### config.mk
export PLATFORM = asap7
export DESIGN_NAME = pipe_hazard_ctrl
export DESIGN_NICKNAME = d
export VERILOG_FILES = /design/src/rtl/pipe_ctrl_pkg.sv /design/src/rtl/hazard_cmp.sv /design/src/rtl/pipe_hazard_ctrl.sv
export SDC_FILE = /design/constraint.sdc
export NUM_CORES = 1
export LEC_CHECK = 0
export BUFFER_PORTS_ARGS = -buffer_cell BUFx4_ASAP7_75t_R
export CORE_UTILIZATION = 40
export CORNER = TC
export CTS_BUF_LIST = BUFx16f_ASAP7_75t_R
export DETAILED_ROUTE_END_ITERATION = 10
export PLACE_DENSITY = 0.63
export REMOVE_ABC_BUFFERS = 1
export SLEW_MARGIN = 20
export SYNTH_ARGS = -nofsm -noshare
export SYNTH_HDL_FRONTEND = slang
export SYNTH_SLANG_ARGS = --single-unit
### constraint.sdc
# times in ps, capacitances in fF
create_clock -name clk -period 420 [get_ports clk]
set_input_delay 63 -clock clk [delete_from_list [all_inputs] [get_ports clk]]
set_output_delay 63 -clock clk [all_outputs]
set_load 0.5 [all_outputs]
### src/rtl/pipe_ctrl_pkg.sv
// Shared types for pipeline hazard control and trace monitors.
// Action encoding maps one-to-one onto the freeze/flush bundle.
package pipe_ctrl_pkg;

    localparam int REG_W = 4;

    typedef enum logic {
        RUN,
        MEM_WAIT
    } state_t;

    typedef enum logic [1:0] {
        ACT_NONE,
        ACT_BUBBLE,
        ACT_FLUSH,
        ACT_STALL
    } act_t;

    typedef struct packed {
        logic freeze_front;
        logic freeze_back;
        logic flush_IF;
        logic flush_ID;
    } ctrl_t;

    function automatic ctrl_t act_ctrl(input act_t a);
        ctrl_t c;
        c = '0;
        unique case (a)
            ACT_STALL: begin
                c.freeze_front = 1'b1;
                c.freeze_back  = 1'b1;
            end
            ACT_FLUSH: begin
                c.flush_IF = 1'b1;
                c.flush_ID = 1'b1;
            end
            ACT_BUBBLE: begin
                c.freeze_front = 1'b1;
                c.flush_ID     = 1'b1;
            end
            default: c = '0;
        endcase
        return c;
    endfunction

endpackage

### src/rtl/hazard_cmp.sv
// Source/destination compare between ID and the EXE/MEM producers.
// Combinational; the priority against stalls and branches lives upstream.
module hazard_cmp
    import pipe_ctrl_pkg::*;
(
    input  logic             fwd_en,
    input  logic [REG_W-1:0] src1_ID,
    input  logic [REG_W-1:0] src2_ID,
    input  logic             src1_vld_ID,
    input  logic             src2_vld_ID,
    input  logic [REG_W-1:0] dest_EXE,
    input  logic             WB_EN_EXE,
    input  logic             MEM_R_EN_EXE,
    input  logic [REG_W-1:0] dest_MEM,
    input  logic             WB_EN_MEM,
    output logic             hazard
);

    logic exe_prod;
    logic mem_prod;
    logic hz1;
    logic hz2;

    // With forwarding, only a load in EXE cannot be bypassed in time.
    assign exe_prod = fwd_en ? MEM_R_EN_EXE : WB_EN_EXE;
    assign mem_prod = ~fwd_en & WB_EN_MEM;

    assign hz1 = src1_vld_ID &
                 ((exe_prod & (src1_ID == dest_EXE)) |
                  (mem_prod & (src1_ID == dest_MEM)));

    assign hz2 = src2_vld_ID &
                 ((exe_prod & (src2_ID == dest_EXE)) |
                  (mem_prod & (src2_ID == dest_MEM)));

    assign hazard = hz1 | hz2;

endmodule

### src/rtl/pipe_hazard_ctrl.sv
// Freeze/flush control for the stage registers, memory-wait watchdog
// and saturating stall/bubble/flush counters.
module pipe_hazard_ctrl
    import pipe_ctrl_pkg::*;
#(
    parameter int TIMEOUT = 1024,
    parameter int CNT_W   = 32
) (
    input  logic             clk,
    input  logic             rst,
    input  logic             fwd_en,
    input  logic [REG_W-1:0] src1_ID,
    input  logic [REG_W-1:0] src2_ID,
    input  logic             src1_vld_ID,
    input  logic             src2_vld_ID,
    input  logic [REG_W-1:0] dest_EXE,
    input  logic             WB_EN_EXE,
    input  logic             MEM_R_EN_EXE,
    input  logic [REG_W-1:0] dest_MEM,
    input  logic             WB_EN_MEM,
    input  logic             B_EXE,
    input  logic             mem_req_MEM,
    input  logic             mem_ready,
    input  logic             cnt_clr,
    output logic             freeze_front,
    output logic             freeze_back,
    output logic             flush_IF,
    output logic             flush_ID,
    output logic             mem_timeout,
    output logic [CNT_W-1:0] stall_cnt,
    output logic [CNT_W-1:0] bubble_cnt,
    output logic [CNT_W-1:0] flush_cnt
);

    localparam int WAIT_W = $clog2(TIMEOUT + 1);
    localparam logic [WAIT_W-1:0] WAIT_MAX = WAIT_W'(TIMEOUT);

    logic              hazard;
    logic              mstall;
    act_t              act;
    ctrl_t             ctrl;
    state_t            state;
    state_t            state_nxt;
    logic [WAIT_W-1:0] wait_cnt;
    logic [WAIT_W-1:0] wait_nxt;

    hazard_cmp u_hazard_cmp (
        .fwd_en       (fwd_en),
        .src1_ID      (src1_ID),
        .src2_ID      (src2_ID),
        .src1_vld_ID  (src1_vld_ID),
        .src2_vld_ID  (src2_vld_ID),
        .dest_EXE     (dest_EXE),
        .WB_EN_EXE    (WB_EN_EXE),
        .MEM_R_EN_EXE (MEM_R_EN_EXE),
        .dest_MEM     (dest_MEM),
        .WB_EN_MEM    (WB_EN_MEM),
        .hazard       (hazard)
    );

    assign mstall = mem_req_MEM & ~mem_ready;

    // A stall never flushes, so a held branch fires once memory releases.
    always_comb begin
        act = ACT_NONE;
        unique case (1'b1)
            rst & mstall:                     act = ACT_STALL;
            rst & ~mstall & B_EXE:            act = ACT_FLUSH;
            rst & ~mstall & ~B_EXE & hazard:  act = ACT_BUBBLE;
            default:                          act = ACT_NONE;
        endcase
    end

    assign ctrl         = act_ctrl(act);
    assign freeze_front = ctrl.freeze_front;
    assign freeze_back  = ctrl.freeze_back;
    assign flush_IF     = ctrl.flush_IF;
    assign flush_ID     = ctrl.flush_ID;

    always_ff @(posedge clk) begin
        if (!rst) begin
            state <= RUN;
        end else begin
            state <= state_nxt;
        end
    end

    always_comb begin
        state_nxt = state;
        unique case (state)
            RUN: begin
                if (mstall) begin
                    state_nxt = MEM_WAIT;
                end
            end
            MEM_WAIT: begin
                if (mem_ready | ~mem_req_MEM) begin
                    state_nxt = RUN;
                end
            end
            default: state_nxt = RUN;
        endcase
    end

    always_comb begin
        wait_nxt = '0;
        if (state == MEM_WAIT) begin
            if (wait_cnt == WAIT_MAX) begin
                wait_nxt = wait_cnt;
            end else begin
                wait_nxt = wait_cnt + WAIT_W'(1);
            end
        end
    end

    // Watchdog is report-only; it does not touch the freeze outputs.
    always_ff @(posedge clk) begin
        if (!rst) begin
            wait_cnt    <= '0;
            mem_timeout <= 1'b0;
        end else begin
            wait_cnt <= wait_nxt;
            if (cnt_clr) begin
                mem_timeout <= 1'b0;
            end else if (wait_nxt == WAIT_MAX) begin
                mem_timeout <= 1'b1;
            end
        end
    end

    always_ff @(posedge clk) begin
        if (!rst || cnt_clr) begin
            stall_cnt  <= '0;
            bubble_cnt <= '0;
            flush_cnt  <= '0;
        end else begin
            if (act == ACT_STALL && !(&stall_cnt)) begin
                stall_cnt <= stall_cnt + CNT_W'(1);
            end
            if (act == ACT_BUBBLE && !(&bubble_cnt)) begin
                bubble_cnt <= bubble_cnt + CNT_W'(1);
            end
            if (act == ACT_FLUSH && !(&flush_cnt)) begin
                flush_cnt <= flush_cnt + CNT_W'(1);
            end
        end
    end

endmodule

==> results of run 1 <==
-- logic make-up (layout without fill, tap and decap cells) --
family / count (synthesis) / count (layout) / share of synthesized area
xor gates and xnor gates: 35 / 35 / 0.0691
and+or+nand+nor: 266 / 266 / 0.304
buffers and inverters: 138 / 270 / 0.0881
AOI/OAI and AO/OA: 103 / 103 / 0.148
DFF: 109 / 109 / 0.391
-- final timing paths --
path / startpoint / slack [ps] / depth (start not counted) / endpoint
max: bubble_cnt[22]$_SDFFE_PP0P_ / 26 / 8 / bubble_cnt[4]$_SDFFE_PP0P_
max reg2reg: bubble_cnt[22]$_SDFFE_PP0P_ / 26 / 8 / bubble_cnt[4]$_SDFFE_PP0P_
min reg2reg: mem_timeout$_SDFFE_PP0P_ / 54 / 1 / mem_timeout$_SDFFE_PP0P_
min: mem_req_MEM / 42 / 2 / state$_SDFF_PN0_
-- area by class of cell --
class / instances / area [sq um]
Clock buffer: 10 / 3.21
Clock inverter: 6 / 0.627
Fill cell: 1020 / 99.1
Timing Repair Buffer: 140 / 14.3
Tap cell: 104 / 3.03
Sequential cell: 109 / 31.8
Inverter: 114 / 4.99
Multi-Input combinational cell: 404 / 42.3
-- layer usage --
layer,GRT usage,wire length (microns)
M2,0.173,672
M3,0.149,765
M4,0.0269,144
M5,0.0263,67
M6,0,0
M7,0,0
-- power by group through the flow --
stage	clock, mW	sequential [mW]	combinational, mW
2_1_floorplan	0	0.319	0.0184
3_3_place_gp	0	0.319	0.0317
3_5_place_dp	0	0.319	0.0319
4_1_cts	0.293	0.311	0.0320
5_1_grt	0.303	0.310	0.0333
6_report	0.290	0.311	0.0316
-- flip-flops by register name, indices dropped and copies added, names as in the netlist --
| register | count |
|---|---|
| state | 1 |
| flush_cnt | 32 |
| bubble_cnt | 32 |
| stall_cnt | 32 |
| wait_cnt | 11 |
| mem_timeout | 1 |
-- per-stage QoR --
step	std cells	worst slack (ps)	power (mW)	cell area, sq um
floorplan	627	13.8	0.338	79.1
global placement	871	31.5	0.351	96.5
detailed placement	871	26.3	0.351	96.5
CTS	887	27.5	0.636	100
global route	887	15.0	0.646	100
finish	887	26.2	0.632	100
-- worst max-delay path: stages (launching register included) --
cell and delay, ps:
DFFHQNx1_ASAP7_75t_R 64, OR5x2_ASAP7_75t_R 73, OR4x1_ASAP7_75t_R 41, OR3x1_ASAP7_75t_R 40
OA211x2_ASAP7_75t_R 44, NAND2x2_ASAP7_75t_R 31, BUFx6f_ASAP7_75t_R 34, OR3x1_ASAP7_75t_R 24
AND3x1_ASAP7_75t_R 26
-- cell usage in the layout (no fill, tap or decap), types with 8 or more instances in the layout --
cell | synthesis | routed
BUFx16f_ASAP7_75t_R | 0 | 10
XNOR2x2_ASAP7_75t_R | 34 | 34
NAND2x1_ASAP7_75t_R | 37 | 37
AO21x1_ASAP7_75t_R | 14 | 14
INVx1_ASAP7_75t_R | 114 | 115
AOI211x1_ASAP7_75t_R | 8 | 8
BUFx3_ASAP7_75t_R | 1 | 9
OR4x1_ASAP7_75t_R | 32 | 32
OR2x2_ASAP7_75t_R | 24 | 24
AOI21x1_ASAP7_75t_R | 13 | 13
AND2x2_ASAP7_75t_R | 24 | 24
DFFHQNx1_ASAP7_75t_R | 109 | 109
OR5x1_ASAP7_75t_R | 10 | 10
BUFx4_ASAP7_75t_R | 0 | 128
AND4x1_ASAP7_75t_R | 11 | 11
OR3x1_ASAP7_75t_R | 52 | 52
OAI21x1_ASAP7_75t_R | 34 | 34
AND3x1_ASAP7_75t_R | 57 | 57
OA21x2_ASAP7_75t_R | 12 | 12
OA211x2_ASAP7_75t_R | 20 | 20
NOR2x1_ASAP7_75t_R | 9 | 9
==> implementation parameters, run 1 <==
Parameter                              Value

Drt
  Detailed-route DRC error count    0
  Total routed wirelength    1650 microns
  Total number of vias    6034
  DR WL/cell    about 1.9 microns
  Antenna-violating nets left    0
  Number of DRC markers after the initial detailed-route iteration    113
  1st-pass router iterations    4
  Number of vias per cell after detailed routing    6.80

Final layout
  Final layout net count    between 800 and 900
  Fraction of layout instances using a drive strength above 1    0.352
  Fin util    0.503
  Number of diodes    0
  Synthesis-to-layout area growth    23.4%

Floorplan
  I/O pin total    roughly 130
  Die Width    16.3 microns
  Die Y-Extent    ~16 microns
  Core region area    199 sq um
  Placement row count    52
  Effective utilization at floorplan    0.408
  Die area    264 sq um

STA
  Post-Route Hold Slack    around 42 ps
  Final min period    394 ps
  Count of final hold-check violations    0
  Worst slew margin    0.426
  Final setup TNS    0 ps
  Final setup fails    0
  Worst-margin pin slew    184 ps
  Unrepaired setup endpoints after global routing    false
  Max Clock Skew    between 4 and 5 ps
  Achievable clock frequency    2.54 GHz
  Portion of the clock cycle consumed by the worst path in the final layout    0.938
  Number of max-slew violations in the final report    0

Yosys
  Synthesized instance count    about 650
  Most used standard cell by instance count after synthesis    INVx1_ASAP7_75t_R
  Most instantiated cells after synthesis    114 x INVx1_ASAP7_75t_R, 109 x DFFHQNx1_ASAP7_75t_R, 57 x AND3x1_ASAP7_75t_R
  Fraction of registers with async set/reset    0
  Primary flip-flop cell chosen by synthesis mapping    DFFHQNx1_ASAP7_75t_R
  Post-Syn Area per Cell    0.125 sq um
  Total of warnings raised by yosys    1
  Mapped cell area    81.3 sq um
  Largest area contributor in the synthesized netlist    DFFHQNx1_ASAP7_75t_R
  Area contributors post-synth    DFFHQNx1_ASAP7_75t_R 39%, XNOR2x2_ASAP7_75t_R 6.7%, AND3x1_ASAP7_75t_R 6.1%, INVx1_ASAP7_75t_R 6.1%, OR3x1_ASAP7_75t_R 5.6%
  Area share of the leading cell type in the synthesized netlist    0.391
  Number of unique standard cell types used by synthesis    32
  #FFs+latches synth    roughly 110
  Share of the yosys chip area belonging to registers    0.391

Power
  Peak supply drop    2.79 mV
  Share of power burned in registers    0.492
  P_int    ~0.5 mW
  Total leakage power    106 nW
  Total net switching power    0.136 mW
  Clk pwr share    0.458
  Switching power share of the total    0.216
  Proportion of power drawn by combinational gates    0.050
  Total power density per cell area    approximately 6300 nW/um^2

Run
  Max-cap violations    0

Clocking
  Inserted Clock Buffers    9
  Number of clock sinks seen by CTS    109
  Post-CTS Repair Setup Buffers    0
  Maximum buffer depth of the clock tree    2
  Clock tree from TritonCTS    done
  Number of buffers inserted for hold repair after clock tree synthesis    0
  Cell at the root of the clock tree    BUFx16f_ASAP7_75t_R
  Register clock-pin slew on the reported worst setup and hold paths    13 ps
  H-tree depth reported by CTS    3
  Post-cts repair resize count    0
  Clock network latency to the later pin of the worst-skew pair    49 ps

Status
  Outcome    complete, no violations

Setup path
  Setup CP Type    reg2reg
  Kind of start point of the critical path    register
  Req. time, crit path    455 ps
  Arrival time of data at the critical path endpoint    429 ps
  Kind of capture point of the worst setup path    register
  Max FO, Critical Path    14

Global route
  Global-route wire length before repair    about 2700 microns
  Number of global-route vias before repair    5688
  Maximum number of pins on one net before global-route repair    56
  Congestion Overflow GR    0
  Total GRT Usage    0.0769

Placed design
  Buffers on Ports    128
  Final GP Congestion    0.549
  Estimated wirelength of the detail-placed design    1260 microns

Hold path
  Path class of the lowest-slack min-delay path    in2reg
Note: power is estimated with default switching activity, not from simulation.
==> run 2: changes to the inputs <==
ABC_AREA = 1   (was unset)
PLACE_DENSITY = 0.61   (was 0.63)
==> implementation parameters, run 2 <==
Parameter                              Value

Status
  Outcome    complete, no violations

Clocking
  Number of buffers inserted for hold repair after clock tree synthesis    0
  Clock network latency to the later pin of the worst-skew pair    54 ps
  Inserted Clock Buffers    9
  Register clock-pin slew on the reported worst setup and hold paths    between 10 and 15 ps
  Post-CTS Repair Setup Buffers    0
  Clock tree from TritonCTS    done
  Post-cts repair resize count    0
  Maximum buffer depth of the clock tree    2
  Number of clock sinks seen by CTS    109
  Cell at the root of the clock tree    BUFx16f_ASAP7_75t_R
  H-tree depth reported by CTS    3

Hold path
  Path class of the lowest-slack min-delay path    in2reg

Power
  Total power density per cell area    about 4800 nW/um^2
  Peak supply drop    approximately 3.1 mV
  Total leakage power    128 nW

Setup path
  Arrival time of data at the critical path endpoint    397 ps
  Setup CP Type    reg2reg
  Kind of capture point of the worst setup path    register
  Kind of start point of the critical path    register
  Req. time, crit path    462 ps
  Max FO, Critical Path    30

Global route
  Global-route wire length before repair    ~3600 microns
  Congestion Overflow GR    0
  Total GRT Usage    0.0758
  Maximum number of pins on one net before global-route repair    33
  Number of global-route vias before repair    around 7.5k

Floorplan
  Die Width    19.1 microns
  Core region area    ~280 sq um
  Die area    363 sq um
  I/O pin total    129
  Effective utilization at floorplan    0.408
  Die Y-Extent    between 15 and 20 microns
  Placement row count    62

Final layout
  Number of fill cells    1531
  Number of diodes    0
  Synthesis-to-layout area growth    15.4%
  Fraction of layout instances using a drive strength above 1    0.312
  Finished layout cell area    134 sq um
  Commonest non-fill, non-tap cells in the layout    141 x NAND2x1_ASAP7_75t_R, 128 x BUFx4_ASAP7_75t_R, 112 x INVx1_ASAP7_75t_R, 109 x NOR2x1_ASAP7_75t_R, 109 x DFFHQNx1_ASAP7_75t_R
  Leading cell type in the layout, fill and taps excluded    NAND2x1_ASAP7_75t_R
  Largest registers    bubble_cnt x32, flush_cnt x32, stall_cnt x32
  Final layout net count    1088

Drt
  Antenna-violating nets left    0
  Number of vias per cell after detailed routing    between 6 and 7
  DR WL/cell    1.85 microns
  Total routed wirelength    between 2000 and 2500 microns
  1st-pass router iterations    4
  Total number of vias    7671
  Number of DRC markers after the initial detailed-route iteration    111
  Routed length on M4    around 140 microns
  Wire length on M2    910 microns
  Wire length on M3    1090 microns
  Detailed-route DRC error count    0

STA
  Unrepaired setup endpoints after global routing    false
  Worst slew margin    0.493
  Final setup fails    0
  Portion of the clock cycle consumed by the worst path in the final layout    0.845
  Max Clock Skew    6.61 ps
  Min setup slack post-route    about 65 ps
  Achievable clock frequency    2.82 GHz
  Count of final hold-check violations    0
  Worst-margin pin slew    162 ps
  Final min period    between 300 and 400 ps
  Number of max-slew violations in the final report    0

Placed design
  Estimated wirelength of the detail-placed design    1690 microns
  Placed standard-cell area    131 sq um
  Post-Place Setup Slack    72.3 ps
  Buffers on Ports    roughly 130
  Final GP Congestion    0.535

Yosys
  Total of warnings raised by yosys    1
  Post-Syn Area per Cell    between 0.1 and 0.15 sq um
  Most instantiated cells after synthesis    141 x NAND2x1_ASAP7_75t_R, 111 x INVx1_ASAP7_75t_R, 109 x DFFHQNx1_ASAP7_75t_R, 109 x NOR2x1_ASAP7_75t_R, 95 x AOI21x1_ASAP7_75t_R
  Mapped cell area    116 sq um
  #FFs+latches synth    between 100 and 150
  Number of unique standard cell types used by synthesis    34
  Share of the yosys chip area belonging to registers    0.273
  Primary flip-flop cell chosen by synthesis mapping    DFFHQNx1_ASAP7_75t_R
  Synthesized instance count    943
  Most used standard cell by instance count after synthesis    NAND2x1_ASAP7_75t_R
  Largest area contributor in the synthesized netlist    DFFHQNx1_ASAP7_75t_R
  Area contributors post-synth    DFFHQNx1_ASAP7_75t_R 27%, NAND2x1_ASAP7_75t_R 11%, XOR2x2_ASAP7_75t_R 10%, AOI21x1_ASAP7_75t_R 9.5%, NOR2x1_ASAP7_75t_R 8.2%
  Fraction of registers with async set/reset    0
  Area share of the leading cell type in the synthesized netlist    0.273

Run
  Max-cap violations    0
## run 2: worst max-delay path: stages, from the launching register on
cell and delay (ps):
DFFHQNx1_ASAP7_75t_R 69, NOR2x1_ASAP7_75t_R 33, AND4x1_ASAP7_75t_R 65, NAND3x2_ASAP7_75t_R 31, NOR3x1_ASAP7_75t_R 28, NOR3x1_ASAP7_75t_R 24, BUFx6f_ASAP7_75t_R 41, NAND2x1_ASAP7_75t_R 29
AOI21x1_ASAP7_75t_R 12
## run 2: power by group
part	total (mW)	internal (mW)	switching, mW
logic	0.0639	0.0277	0.0361
clock network	0.267	0.150	0.117
registers	0.312	0.310	0.00102
total	0.642	0.488	0.154
## run 2: through the flow
step	TNS (ps)	utilization	total power, mW	hold WS [ps]	cells
floorplan	-17160	-	0.366	52.0	910
global placement	0	0.460	0.385	53.4	1173
detailed placement	0	0.460	0.385	53.8	1173
CTS	0	0.471	0.649	40.9	1187
global route	0	0.471	0.660	41.0	1187
finish	0	0.471	0.642	42.6	1187
## run 2: path summary, 6_finish.rpt
kind | start | end | slack, ps | cells after the start
worst min register to register | mem_timeout$_SDFFE_PP0P_ | mem_timeout$_SDFFE_PP0P_ | 53 | 1
worst min-delay path | mem_req_MEM | state$_SDFF_PN0_ | 43 | 2
worst max-delay path | bubble_cnt[0]$_SDFFE_PP0P_ | bubble_cnt[13]$_SDFFE_PP0P_ | 65 | 8
worst max register to register | bubble_cnt[0]$_SDFFE_PP0P_ | bubble_cnt[13]$_SDFFE_PP0P_ | 65 | 8
## run 2: cells by family after synthesis
kind of cell	synth area share
DFF	0.273
buffers and inverters	0.0824
xor gates and xnor gates	0.124
and+or+nand+nor	0.341
AOI/OAI and AO/OA	0.179
## run 2: area by class of cell
type	instances	area [sq um]	area share
clock buffer	9	2.89	0.0215
clock inverter	5	0.277	0.00206
inverter	135	6.34	0.0473
multi-input combinational	666	74.9	0.558
sequential	109	31.8	0.237
tap	124	3.62	0.0269
timing repair buffer	139	14.4	0.107
## run 2: routing by layer
| layer | up-vias | track usage | share of wire |
|---|---|---|---|
| M4 | 85 | 0.0262 | 0.063 |
| M7 | - | 0 | 0 |
| M3 | 258 | 0.157 | 0.49 |
| M5 | 0 | 0.0178 | 0.029 |
| M6 | 0 | 0 | 0 |
| M1 | 3181 | - | - |
| M2 | 4147 | 0.167 | 0.41 |
==> run 3: changes to the inputs <==
ABC_AREA = 0   (was 1)
PLACE_DENSITY = 0.63   (was 0.61)
clock period = 361 ps   (was 420 ps; I/O delays follow)
==> implementation parameters, run 3 (synthesis gave the netlist of run 1 again) <==
Parameter                              Value

Power
  Total leakage power    approximately 110 nW
  Power Total    0.762 mW
  Peak supply drop    ~3.6 mV
  Total power density per cell area    7300 nW/um^2

Clocking
  Clock tree from TritonCTS    done
  Number of clock sinks seen by CTS    109
  Cell at the root of the clock tree    BUFx16f_ASAP7_75t_R
  H-tree depth reported by CTS    3
  Register clock-pin slew on the reported worst setup and hold paths    14 ps
  Maximum buffer depth of the clock tree    2
  Inserted Clock Buffers    9
  Number of buffers inserted for hold repair after clock tree synthesis    0
  Clock network latency to the later pin of the worst-skew pair    50 ps

STA
  Achievable clock frequency    approximately 2.9 GHz
  Unrepaired setup endpoints after global routing    false
  Final setup TNS    0 ps
  Max Clock Skew    slightly below 5 ps
  Final setup fails    0
  Portion of the clock cycle consumed by the worst path in the final layout    0.969
  Worst-margin pin slew    approximately 180 ps
  Count of final hold-check violations    0
  Worst slew margin    0.439
  Number of max-slew violations in the final report    0
  Final min period    350 ps

Placed design
  Final GP Congestion    0.561
  Placed standard-cell area    100 sq um
  Estimated wirelength of the detail-placed design    ~1300 microns
  Buffers on Ports    128
  Post-placement cell count    between 900 and 1k

Status
  Outcome    complete, no violations

Drt
  Antenna-violating nets left    0
  Number of DRC markers after the initial detailed-route iteration    119
  1st-pass router iterations    3
  Total routed wirelength    1710 microns
  Total number of vias    6141
  Number of vias per cell after detailed routing    6.62
  DR WL/cell    1.85 microns
  Detailed-route DRC error count    0

Floorplan
  Core region area    199 sq um
  Die area    between 200 and 300 sq um
  Die Y-Extent    16.3 microns
  Die Width    ~16 microns
  I/O pin total    about 130
  Effective utilization at floorplan    0.408
  Placement row count    52

Global route
  Maximum number of pins on one net before global-route repair    36
  Total GRT Usage    0.0795
  Global-route wire length before repair    2800 microns
  Congestion Overflow GR    0
  Number of global-route vias before repair    5997

Setup path
  Register-to-register setup slack    between 10 and 15 ps
  Req. time, crit path    ~400 ps
  Max FO, Critical Path    21
  Arrival time of data at the critical path endpoint    385 ps
  Kind of start point of the critical path    register
  R2R cell count    8
  Kind of capture point of the worst setup path    register
  Setup CP Type    reg2reg

Final layout
  Largest registers    bubble_cnt x32, flush_cnt x32, stall_cnt x32
  Finished layout cell area    about 100 sq um
  Number of diodes    0
  Commonest non-fill, non-tap cells in the layout    128 x BUFx4_ASAP7_75t_R, 115 x INVx1_ASAP7_75t_R, 109 x DFFHQNx1_ASAP7_75t_R, 57 x AND3x1_ASAP7_75t_R, 52 x OR3x1_ASAP7_75t_R
  Leading cell type in the layout, fill and taps excluded    BUFx4_ASAP7_75t_R
  Synthesis-to-layout area growth    28.4%
  Final layout net count    approximately 850
  Fraction of layout instances using a drive strength above 1    0.384
  Non-filler cells, final    approximately 900

Hold path
  Cell depth of the worst hold path    2
  Path class of the lowest-slack min-delay path    in2reg

Run
  Max-cap violations    0
run 3: changes by cell type in the layout (fill, tap and decap cells not counted), sizes merged, moves of 29 or more:
cell,before,now
OR3,7,52
XOR2,74,1
NOR2,114,9
BUF,148,191
AOI21,95,13
OR4,5,34
OAI21,67,34
NAND2,158,38
run 3: final cells by class:
class / instances / area [sq um]
fill: 1026 / 95.1
clock buffer: 11 / 3.53
inverter: 114 / 4.99
multi-input combinational: 404 / 42.3
tap: 104 / 3.03
clock inverter: 5 / 0.846
sequential: 109 / 31.8
timing repair buffer: 180 / 17.8
run 3: critical path, stage by stage (launching register included):
cell                  delay, ps
DFFHQNx1_ASAP7_75t_R         58
OR5x2_ASAP7_75t_R            61
OR4x1_ASAP7_75t_R            38
OR3x1_ASAP7_75t_R            34
OA211x2_ASAP7_75t_R          41
NAND2x2_ASAP7_75t_R          17
BUFx6f_ASAP7_75t_R           30
OR3x1_ASAP7_75t_R            27
AND3x1_ASAP7_75t_R           26
run 3: path summary, 6_finish.rpt:
path	start	endpoint
max reg2reg	bubble_cnt[23]$_SDFFE_PP0P_	bubble_cnt[4]$_SDFFE_PP0P_
min reg2reg	mem_timeout$_SDFFE_PP0P_	mem_timeout$_SDFFE_PP0P_
max	bubble_cnt[23]$_SDFFE_PP0P_	bubble_cnt[4]$_SDFFE_PP0P_
min	mem_req_MEM	state$_SDFF_PN0_
run 3: what timing repair did:
| item | 4_1_cts | 5_1_grt |
|---|---|---|
| setup buffers | 0 | 0 |
| resized for setup | 0 | 0 |
| setup endpoints to repair | 0 | 2 |
run 3: per-stage QoR:
step | worst slack (ps) | utilization | hold WS [ps]
final | 11.2 | 0.523 | 32.5
after global placement | 14.7 | 0.501 | 53.6
after floorplan | -45.2 | - | 51.9
after detailed placement | 8.30 | 0.501 | 54.3
after global routing | 0.245 | 0.523 | 29.4
after CTS | 10.6 | 0.523 | 29.8
run 3: report_power, final:
group | switching (mW) | internal [mW]
sequential | 0.000331 | 0.360
clock | 0.147 | 0.216
combinational | 0.0179 | 0.0202
total | 0.165 | 0.596
run 3: metal layers:
metal	routed length [microns]	GRT usage	share of wire
M4	135	0.0244	0.079
M2	713	0.183	0.42
M3	801	0.156	0.47
M7	0	0	0
M5	61	0.0235	0.036
M6	0	0	0
